<file path="src/rtl/muap_packer.sv">
`default_nettype none
// muap_packer: assembles muap beats into spikes in a two-slot ping-pong buffer
// and streams each spike downstream as three header words plus SPK_LEN samples.
module muap_packer #(
  parameter int SPK_LEN = 19,
  parameter int CNT_W   = 16
) (
  input  logic             clk,
  input  logic             rst_n,
  input  logic             muap_stream_TVALID,
  output logic             muap_stream_TREADY,
  input  logic [31:0]      muap_stream_TUSER,
  input  logic [7:0]       muap_stream_TID,
  input  logic [31:0]      muap_stream_TDEST,
  input  logic [31:0]      muap_stream_TDATA,
  input  logic             spk_full,
  output logic             spk_wr_en,
  output logic [31:0]      spk_data,
  output logic             spk_last,
  output logic [31:0]      spk_count,
  output logic [CNT_W-1:0] drop_count,
  output logic             err_pulse
);

  localparam int               IDX_W    = $clog2(SPK_LEN);
  localparam logic [IDX_W-1:0] LAST_IDX = IDX_W'(SPK_LEN - 1);
  localparam logic [15:0]      LEN_WORD = 16'(SPK_LEN);

  typedef enum logic [2:0] {IDLE, HDR0, HDR1, HDR2, DATA} state_t;
  state_t state, state_nxt;

  logic [1:0]       slot_full;
  logic             wr_slot, rd_slot;
  logic [IDX_W-1:0] wr_idx, rd_idx;
  logic [31:0]      frame_q [2];
  logic [7:0]       ch_q    [2];
  logic [31:0]      hash_q  [2];
  logic [31:0]      samples [2][SPK_LEN];

  logic accept, mismatch, restart, commit, release_slot;

  assign muap_stream_TREADY = ~slot_full[wr_slot];
  assign accept   = muap_stream_TVALID & muap_stream_TREADY;
  assign mismatch = accept && (wr_idx != '0) &&
                    ((muap_stream_TUSER != frame_q[wr_slot]) || (muap_stream_TID != ch_q[wr_slot]));
  // A mismatching beat is not discarded: it opens a new spike in the same slot.
  assign restart  = accept && ((wr_idx == '0) || mismatch);
  assign commit   = accept && !mismatch && (wr_idx == LAST_IDX);

  assign spk_wr_en    = (state != IDLE) && !spk_full;
  assign release_slot = spk_wr_en && (state == DATA) && (rd_idx == LAST_IDX);

  // Payload storage carries no reset; slot_full alone says what is valid.
  always_ff @(posedge clk) begin
    if (restart) begin
      frame_q[wr_slot] <= muap_stream_TUSER;
      ch_q[wr_slot]    <= muap_stream_TID;
      hash_q[wr_slot]  <= muap_stream_TDEST;
    end
    if (accept) begin
      samples[wr_slot][mismatch ? '0 : wr_idx] <= muap_stream_TDATA;
    end
  end

  always_ff @(posedge clk or negedge rst_n) begin
    if (!rst_n) begin
      wr_slot    <= 1'b0;
      wr_idx     <= '0;
      err_pulse  <= 1'b0;
      drop_count <= '0;
    end else begin
      err_pulse <= mismatch;
      if (mismatch && (drop_count != '1)) begin
        drop_count <= drop_count + 1'b1;
      end
      if (commit) begin
        wr_idx  <= '0;
        wr_slot <= ~wr_slot;
      end else if (accept) begin
        wr_idx <= mismatch ? IDX_W'(1) : wr_idx + 1'b1;
      end
    end
  end

  // Commit and release always target different slots, so both may land on one edge.
  always_ff @(posedge clk or negedge rst_n) begin
    if (!rst_n) begin
      state     <= IDLE;
      slot_full <= 2'b00;
      rd_slot   <= 1'b0;
      rd_idx    <= '0;
      spk_count <= '0;
    end else begin
      state <= state_nxt;
      if (commit) begin
        slot_full[wr_slot] <= 1'b1;
      end
      if (release_slot) begin
        slot_full[rd_slot] <= 1'b0;
        rd_slot            <= ~rd_slot;
        spk_count          <= spk_count + 32'd1;
      end
      if (spk_wr_en && (state == DATA)) begin
        rd_idx <= release_slot ? '0 : rd_idx + 1'b1;
      end
    end
  end

  always_comb begin
    state_nxt = state;
    spk_data  = '0;
    spk_last  = 1'b0;
    case (state)
      IDLE: if (slot_full[rd_slot]) state_nxt = HDR0;
      HDR0: begin
        spk_data = {8'hA5, ch_q[rd_slot], LEN_WORD};
        if (spk_wr_en) state_nxt = HDR1;
      end
      HDR1: begin
        spk_data = frame_q[rd_slot];
        if (spk_wr_en) state_nxt = HDR2;
      end
      HDR2: begin
        spk_data = hash_q[rd_slot];
        if (spk_wr_en) state_nxt = DATA;
      end
      DATA: begin
        spk_data = samples[rd_slot][rd_idx];
        spk_last = (rd_idx == LAST_IDX);
        if (release_slot) state_nxt = IDLE;
      end
      default: state_nxt = IDLE;
    endcase
    if (!spk_wr_en) begin
      spk_data = '0;
      spk_last = 1'b0;
    end
  end

endmodule
`default_nettype wire

</file>
<file path="config.mk">
export PLATFORM = ihp-sg13g2
export DESIGN_NAME = muap_packer
export DESIGN_NICKNAME = d
export VERILOG_FILES = /design/src/rtl/muap_packer.sv
export SDC_FILE = /design/constraint.sdc
export NUM_CORES = 1
export LEC_CHECK = 0
export BUFFER_PORTS_ARGS = -buffer_cell sg13g2_buf_2
export CAP_MARGIN = 20
export CORE_MARGIN = 25
export CORE_UTILIZATION = 30
export CTS_CLUSTER_SIZE = 7
export DETAILED_ROUTE_END_ITERATION = 12
export PLACE_DENSITY_LB_ADDON = 0.2
export SLEW_MARGIN = 5
export SYNTH_ARGS = -nofsm -noshare
export SYNTH_HDL_FRONTEND = slang
export SYNTH_SLANG_ARGS = --single-unit
export TNS_END_PERCENT = 100
</file>
<file path="constraint.sdc">
create_clock -name clk -period 2.8 [get_ports clk]
set_input_delay 0.56 -clock clk [delete_from_list [all_inputs] [get_ports clk]]
set_output_delay 0.56 -clock clk [all_outputs]
set_load 0.005 [all_outputs]
</file>
==> impl_metrics.toml, run 1 <==
[worst_hold_path]
hold_start = "spk_count[31]"
whs_endpoint = "spk_count[31]"
whs_path_depth = 1
hold_class = "reg -> reg"

[setup_path]
r2r_start = "wr_slot"
path_buf_inv = 6
critPathMaxStageDelay_ns = 0.44
path_common_cell = "buf_16"
reg2regPathDepth = 15
r2r_slack_ns = 0.15
timing.rr.end = "samples[1][231]"
slowest_stage = "o21ai_1"
cp_top_family = "buffers and inverters"
critPathLaunchType = "register"
end_kind = "output pin"
crit_fanout = 7
crit_chain = "buf_16 -> buf_16 -> buf_16 -> buf_4 -> mux4_1 -> mux4_1 -> a22oi_1 -> o21ai_1 -> buf_1 -> buf_2"
crit_type = "reg -> out"
cp.arrival_ns = 2.24
required_ns = 2.24

[finish]
area_growth_syn_to_layout_pct = 23.32
layout_common_cells = "mux2_1, dfrbpq_1, tiehi"
nets = 6635
final_cells = 6540
layout_commonest_cell = "mux2_1"
drive_gt1_frac = 0.1526

[detailed_routing]
wl_per_cell_um = 41.98
routed_wl_um = 274600
firstDrtPassIters = 4
initialDrtViolationCount = 1545
antenna_left = 0
viasPerCell = 6.009
drc_errors = 0
routed-via-count = 39300

[global_routing]
grt_pass1_vias = 43885
overflow = 0
grt_pass1_wl_um = 387300
grt_max_degree = 17
grt_use_total = 0.07197
antenna_found_initial = 5

[cts]
tritoncts = "done"
htree_levels = 5
cts_root_buf = "buf_16"
clock-sinks = 1426
clockBufferDepth = 4
insertion_delay_ns = 0.46
clk_pin_slew_worst_paths_ns = 0.03
hold_buffers = 0
numCtsBuffers = 253

[power_and_ir_drop]
seqPwrFrac = 0.529
vdd_ir_drop_max_mv = 9.719
switching_share = 0.1680
p_per_area_nw_per_um2 = 343.0
leakage_nw = 17220
p_sw_mw = 8.794
clkPwrFrac = 0.392
comb_power_share = 0.079
internal-power_mw = 43.53
power_mw = 52.34

[placement]
portBuffers = 191
place.gp.congestion = 0.4968
dp_cells = 6167
hpwl_um = 207800

[synth]
synthesis.instances = 4427
synth_cell_types = 35
yosys.area_share.simple = 0.02535
ys.flop_type = "dfrbpq_1"
synth_xor_area_frac = 0.01091
synth_compound_area_frac = 0.01916
ys_seq_elements = 1426
synth_comb_area_leader = "multiplexers"
syn_avg_cell_area_um2 = 27.95
muxShareOfSynthArea = 0.3211
ys_warn_count = 1
syn_area_um2 = 123800
synth.yosys.seq_area_share = 0.5645

[sta]
setup_viol = 0
worstMarginPinSlew_ns = 0.5383
finalCritPeriodShare = 0.9994
drv_fanout = 1
rsz0062_at_grt = "true"
hold_violations = 0
period_needed_ns = 2.798
relSlewSlack = 0.7853
fmax_mhz = 357.4
fin_worst_skew_ns = 0.02159
drv_slew = 0
holdWs_ns = 0.2801

[status]
outcome = "complete, but fails checks"
failed_checks = "max-fanout violations"

[floorplanning]
design.die.area_um2 = 479200
core_area_um2 = 410000
std_cell_rows = 169
dieHeight_um = 692.3
die_w_um = 692.3
pin_count = 192
taps = 0
initial_utilization = 0.3019

[job]
maxCapViolCount = 0
## sequential cells by signal, summed over array words and instances (netlist names), 2 cells and up
signal and flops:
ch_q 16, drop_count 16, frame_q 64, hash_q 64
rd_idx 5, samples 1216, slot_full 2, spk_count 32
state 3, wr_idx 5
## synth_stat cells (5+ instances only)
cell,count,area [µm²]
xnor2_1,82,1190
nand2b_1,18,163.3
nor3_2,5,81.65
and4_1,7,101.6
dfrbpq_1,1426,69860
and2_1,58,526.2
nor4_2,26,566.1
buf_2,37,335.7
nor2_1,24,174.2
o21ai_1,95,861.8
mux2_1,1433,26000
buf_16,42,1905
nor2b_1,6,54.43
nand3_1,23,208.7
a21oi_1,65,589.7
buf_4,19,275.8
nand4_1,34,370.1
xor2_1,11,159.7
mux4_1,360,13720
nand2_1,82,595.1
a22oi_1,74,802.8
buf_8,91,2146
a21o_1,8,101.6
inv_1,29,157.9
buf_1,340,2468
nor3_1,20,181.4
## what timing repair did
action                     4_1_cts  5_1_grt
setup buffers                   49       60
gates resized for setup        206      165
pin swaps                       73       75
setup endpoints to repair      539      998
## metal layers
metal   routed length (µm)  global-route usage
Metal2              139500              0.1614
Metal3              133300              0.1284
Metal4                1762           0.0005070
Metal5                  36                   0
## area by class of cell
class	count	area, µm²
sequential	1426	69870
fill	24377	257400
multi-input combinational	2442	46710
tie	1360	9870
inverter	29	179.6
antenna	2	10.89
clock buffer	265	12020
clock inverter	1	7.258
timing repair buffer	1015	13950
## worst max path at each step
| stage | slack [ns] | from | depth (start not counted) | to |
|---|---|---|---|---|
| 2_1_floorplan | 0.78 | rd_slot | 8 | spk_data[0] |
| 3_3_place_gp | -0.54 | wr_slot | 13 | samples[1][552] |
| 3_5_place_dp | -0.53 | wr_slot | 13 | samples[1][553] |
| 4_1_cts | -0.27 | rd_slot | 9 | spk_data[17] |
| 5_1_grt | -0.33 | rd_slot | 8 | spk_data[19] |
| 6_report | 0.002 | rd_slot | 10 | spk_data[13] |
## metrics by stage
stage               area [µm²]  TNS, ns  utilization  worst slack, ns
detailed placement      136600   -28.79       0.3332          -0.5283
floorplan               133600        0            -           0.7835
global placement        136600   -40.73       0.3332          -0.5368
CTS                     150600   -4.160       0.3674          -0.2670
global route            152600   -6.152       0.3722          -0.3320
finish                  152600        0       0.3723         0.001784
## cell families after synthesis
logic type	count (synthesis)
other cells	1
simple gates	312
flops	1426
mux	1794
xor+xnor	93
buf+inv	558
compound gates	243
## power by group through the flow
| stage | Clock, mW | Sequential (mW) | Combinational (mW) |
|---|---|---|---|
| after CTS | 20.7 | 27.7 | 4.11 |
| after global routing | 21.5 | 27.7 | 4.42 |
| after detailed placement | 0 | 27.9 | 3.98 |
| final | 20.5 | 27.7 | 4.12 |
| after global placement | 0 | 27.9 | 3.99 |
| after floorplan | 0 | 27.9 | 2.66 |
Note: power is estimated with default switching activity, not from simulation.
==> run 2: changes to the inputs <==
Settings changed: CORE_ASPECT_RATIO from default to 1.75.
==> impl_metrics.toml, run 2 (synthesized netlist as in run 1, its figures left out) <==
[job]
maxCapViolCount = 0

[cts]
htree_levels = 5
numCtsBuffers = 245
insertion_delay_ns = 0.43
cts_root_buf = "buf_16"
clock-sinks = 1426
clockBufferDepth = 4
tritoncts = "done"
clk_pin_slew_worst_paths_ns = 0.02

[floorplanning]
core_area_um2 = 410500
pin_count = 192
taps = 0
dieHeight_um = 899.6
std_cell_rows = 224
initial_utilization = 0.3015
design.die.area_um2 = 481800
die_w_um = 535.5

[global_routing]
antenna_found_initial = 4
grt_max_degree = 9
overflow = 0
grt_pass1_vias = 43921
grt_pass1_wl_um = 388200
grt_use_total = 0.07221

[finish]
largest_register_ffs = 1216
final_core_util = 0.3717
ff_latch_area_um2 = 69870
reg_top3 = "samples x1216, frame_q x64, hash_q x64"
multi_input_area_um2 = 46660
nets = 6632
layout_commonest_cell = "mux2_1"
regMostFlops = "samples"
fillers = 24342
layout_common_cells = "mux2_1, dfrbpq_1, tiehi"
final_cell_area_um2 = 152600
drive_gt1_frac = 0.1513
final_cells = 6544
area_growth_syn_to_layout_pct = 23.29

[detailed_routing]
initialDrtViolationCount = 1737
wl_metal3_um = 112800
antenna_left = 0
drc_errors = 0
routed_wl_um = 274900
routed-via-count = 39472
metal2Wirelength_um = 159300
wl_metal4_um = 2707
viasPerCell = 6.032
wl_per_cell_um = 42.00
firstDrtPassIters = 5

[status]
outcome = "complete, but fails checks"
failed_checks = "max-fanout violations"

[sta]
hold_violations = 0
rsz0062_at_grt = "true"
fin_worst_skew_ns = 0.01546
relSlewSlack = 0.8140
fmax_mhz = 384.0
period_needed_ns = 2.604
setup_viol = 0
drv_slew = 0
worstMarginPinSlew_ns = 0.4663
finalCritPeriodShare = 0.9300
drv_fanout = 1

[placement]
portBuffers = 191
post_dp_cell_area_um2 = 137300
hpwl_um = 211000
place.gp.congestion = 0.4998
dp_cells = 6206

[power_and_ir_drop]
vdd_ir_drop_max_mv = 10.34
power_mw = 52.69
p_per_area_nw_per_um2 = 345.4
leakage_nw = 17270

[setup_path]
crit_type = "reg -> reg"
crit_fanout = 8
cp.arrival_ns = 2.91
crit_chain = "buf_8 -> mux2_2 -> xnor2_1 -> nand4_1 -> nor4_2 -> nand4_1 -> buf_4 -> buf_2 -> nor4_2 -> buf_8 -> buf_1 -> buf_8 -> mux2_1"
end_kind = "register"
slowest_stage = "xnor2_1"
path_common_cell = "buf_8"
critPathLaunchType = "register"
required_ns = 3.10
critPathMaxStageDelay_ns = 0.26

[worst_hold_path]
hold_class = "reg -> reg"
-- run 2: changes by cell type in the layout (fill, tap and decap cells not counted), moves of 3 or more --
cell	change
nor3_2	-3
buf_2	-3
buf_4	+7
buf_1	+4
nor3_1	+3
-- run 2: timing repair --
action,4_1_cts,5_1_grt
hold buffers,0,0
setup buffers,41,31
setup endpoints to repair,500,1031
pin swaps,54,61
resized for setup,222,118
-- run 2: cell type report --
| class | count | area share |
|---|---|---|
| antenna | 1 | 0.00003568 |
| clock buffer | 265 | 0.07879 |
| clock inverter | 1 | 0.00004757 |
| inverter | 29 | 0.001106 |
| multi-input combinational | 2442 | 0.3059 |
| sequential | 1426 | 0.4580 |
| tie | 1360 | 0.06470 |
| timing repair buffer | 1020 | 0.09152 |
-- run 2: power breakdown --
part	total [mW]	switching [mW]	internal (mW)
combinational	4.41	2.05	2.35
clock	20.6	6.85	13.7
sequential	27.7	0.0450	27.6
-- run 2: per-stage QoR --
stage	setup slack, ns	hold slack, ns	setup TNS, ns
6_report	0.1961	0.2825	0
2_1_floorplan	0.7835	0.2635	0
3_3_place_gp	-0.1592	0.2664	-51.14
3_5_place_dp	-0.09576	0.2723	-10.08
4_1_cts	-0.04325	0.1392	-0.4880
5_1_grt	-0.1788	0.06731	-4.335
-- run 2: worst max-delay path: cells and delay by family, from the launching register on --
| kind | cells | cell delay (ns) |
|---|---|---|
| DFF | 1 | 0.23 |
| muxes | 2 | 0.34 |
| buffers and inverters | 6 | 0.76 |
| and+or+nand+nor | 4 | 0.89 |
| xor gates and xnor gates | 1 | 0.26 |
-- run 2: metal layers --
layer | part of all wire | up-vias | GRT usage
Metal5 | 0.00010 | - | 0
Metal3 | 0.41 | 296 | 0.1083
Metal4 | 0.0098 | 4 | 0.0007941
Metal1 | - | 20695 | -
Metal2 | 0.58 | 18477 | 0.1873
-- run 2: final timing paths --
kind,from,endpoint,slack (ns),cells past startpoint
max,wr_slot,samples[1][404],0.20,13
min,spk_count[20],spk_count[20],0.28,1
max reg2reg,wr_slot,samples[1][404],0.20,13
min reg2reg,spk_count[20],spk_count[20],0.28,1
max in group asynchronous,rst_n,slot_full[1],1.69,3
min in group asynchronous,rst_n,spk_count[13],0.36,1
==> run 3: changes to the inputs <==
Settings changed: CORE_UTILIZATION 30 to 60, MAX_ROUTING_LAYER from default to Metal4.
==> impl_metrics.toml, run 3 (synthesized netlist as in run 1, its figures left out) <==
[worst_hold_path]
hold_class = "reg -> reg"
hold_start = "spk_count[31]"
whs_path_depth = 1
whs_endpoint = "spk_count[31]"

[detailed_routing]
wl_metal3_um = 94290
antenna_left = 0
metal2Wirelength_um = 142600
wl_metal4_um = 7835
firstDrtPassIters = 5
initialDrtViolationCount = 2377
drc_errors = 0
viasPerCell = 6.337
routed_wl_um = 244700
routed-via-count = 40599
wl_per_cell_um = 38.19

[power_and_ir_drop]
p_per_area_nw_per_um2 = 349.9
vdd_ir_drop_max_mv = 9.195
leakage_nw = 4717
power_mw = 51.71

[sta]
drv_fanout = 1
holdWs_ns = 0.2808
drv_slew = 0
setup_tns_ns = 0
worst_slack_ns = 0.1621
worstMarginPinSlew_ns = 0.4485
rsz0062_at_grt = "true"
fin_worst_skew_ns = 0.02217
finalCritPeriodShare = 0.9421
fmax_mhz = 379.1
period_needed_ns = 2.638
setup_viol = 0
hold_violations = 0
relSlewSlack = 0.8211

[global_routing]
grt_pass1_vias = 43311
overflow = 0
grt_pass1_wl_um = 356300
grt_use_total = 0.1668
grt_max_degree = 17
antenna_found_initial = 1

[placement]
pre_cts_ws_ns = 0.03325
dp_cells = 6131
hpwl_um = 187800
post_dp_cell_area_um2 = 134900
portBuffers = 191
place.gp.congestion = 0.6539

[setup_path]
critPathLaunchType = "register"
path_common_cell = "buf_8"
crit_chain = "buf_8 -> buf_8 -> buf_8 -> buf_8 -> mux4_1 -> mux4_1 -> a22oi_1 -> o21ai_1 -> buf_2"
path_buf_inv = 5
reg2regPathDepth = 13
required_ns = 2.24
crit_type = "reg -> out"
critPathMaxStageDelay_ns = 0.26
crit_fanout = 8
r2r_slack_ns = 0.18
cp_top_family = "buffers and inverters"
timing.rr.end = "samples[0][357]"
end_kind = "output pin"
slowest_stage = "mux4_1"
r2r_start = "wr_slot"
cp.arrival_ns = 2.08

[finish]
layout_common_cells = "mux2_1, dfrbpq_1, tiehi"
final_core_util = 0.7221
final_cell_area_um2 = 147800
regMostFlops = "samples"
antenna_cells = 0
largest_register_ffs = 1216
drive_gt1_frac = 0.1308
reg_top3 = "samples x1216, frame_q x64, hash_q x64"
area_growth_syn_to_layout_pct = 19.43
layout_commonest_cell = "mux2_1"
final_cells = 6407
nets = 6504

[cts]
numCtsBuffers = 253
insertion_delay_ns = 0.44
tritoncts = "done"
clockBufferDepth = 4
htree_levels = 5
clock-sinks = 1426
clk_pin_slew_worst_paths_ns = 0.02
cts_root_buf = "buf_16"

[floorplanning]
std_cell_rows = 158
design.die.area_um2 = 256000
pin_count = 192
core_area_um2 = 204700
taps = 0
initial_utilization = 0.6046
dieHeight_um = 650.8
die_w_um = 393.3

[job]
maxCapViolCount = 0

[status]
outcome = "complete, but fails checks"
failed_checks = "max-fanout violations"
-- run 3: cell types whose count changed in the layout (fill, tap and decap cells not counted), sizes merged --
cell,change
antennanp,-1
buf,-136
-- run 3: per-layer routing --
| layer | vias to the layer above | global-route usage | share of wire |
|---|---|---|---|
| Metal5 | - | - | 0 |
| Metal4 | 0 | 0.005283 | 0.032 |
| Metal3 | 787 | 0.1691 | 0.39 |
| Metal2 | 19442 | 0.3257 | 0.58 |
| Metal1 | 20370 | - | - |
-- run 3: worst max path at each step --
stage                  start               to  slack (ns)  depth (start not counted)
floorplan            rd_slot      spk_data[0]        0.78                          8
global placement     wr_slot  samples[1][359]       -0.03                         13
detailed placement   wr_slot  samples[1][361]        0.03                         13
CTS                 state[0]      spk_data[9]      0.0004                          8
global route         rd_slot     spk_data[27]       -0.03                          9
finish               rd_slot     spk_data[26]        0.16                          9
-- run 3: final cells by class --
class / instances / area (µm²)
Clock buffer: 265 / 12020
Clock inverter: 1 / 7.258
Fill cell: 7919 / 56890
Inverter: 29 / 166.9
Multi-Input combinational cell: 2442 / 46620
Sequential cell: 1426 / 69860
Tie cell: 1360 / 9870
Timing Repair Buffer: 884 / 9246
-- run 3: what timing repair did --
item                       4_1_cts  5_1_grt
gates resized for setup         61      106
setup buffers                    1        9
hold buffers                     0        0
setup endpoints to repair       32      432
pin swaps                        8       29
-- run 3: report_power, final --
group | switching (mW) | internal [mW]
Sequential | 0.0554 | 27.6
Clock | 6.47 | 13.7
Combinational | 1.84 | 1.96
Total | 8.37 | 43.3
-- run 3: worst reg2reg max path: cells and delay by family, from the launching register on --
family	cells	stage delay [ns]
simple gates	4	0.95
buf+inv	6	0.88
mux	2	0.39
flops	1	0.21
xor+xnor	1	0.08
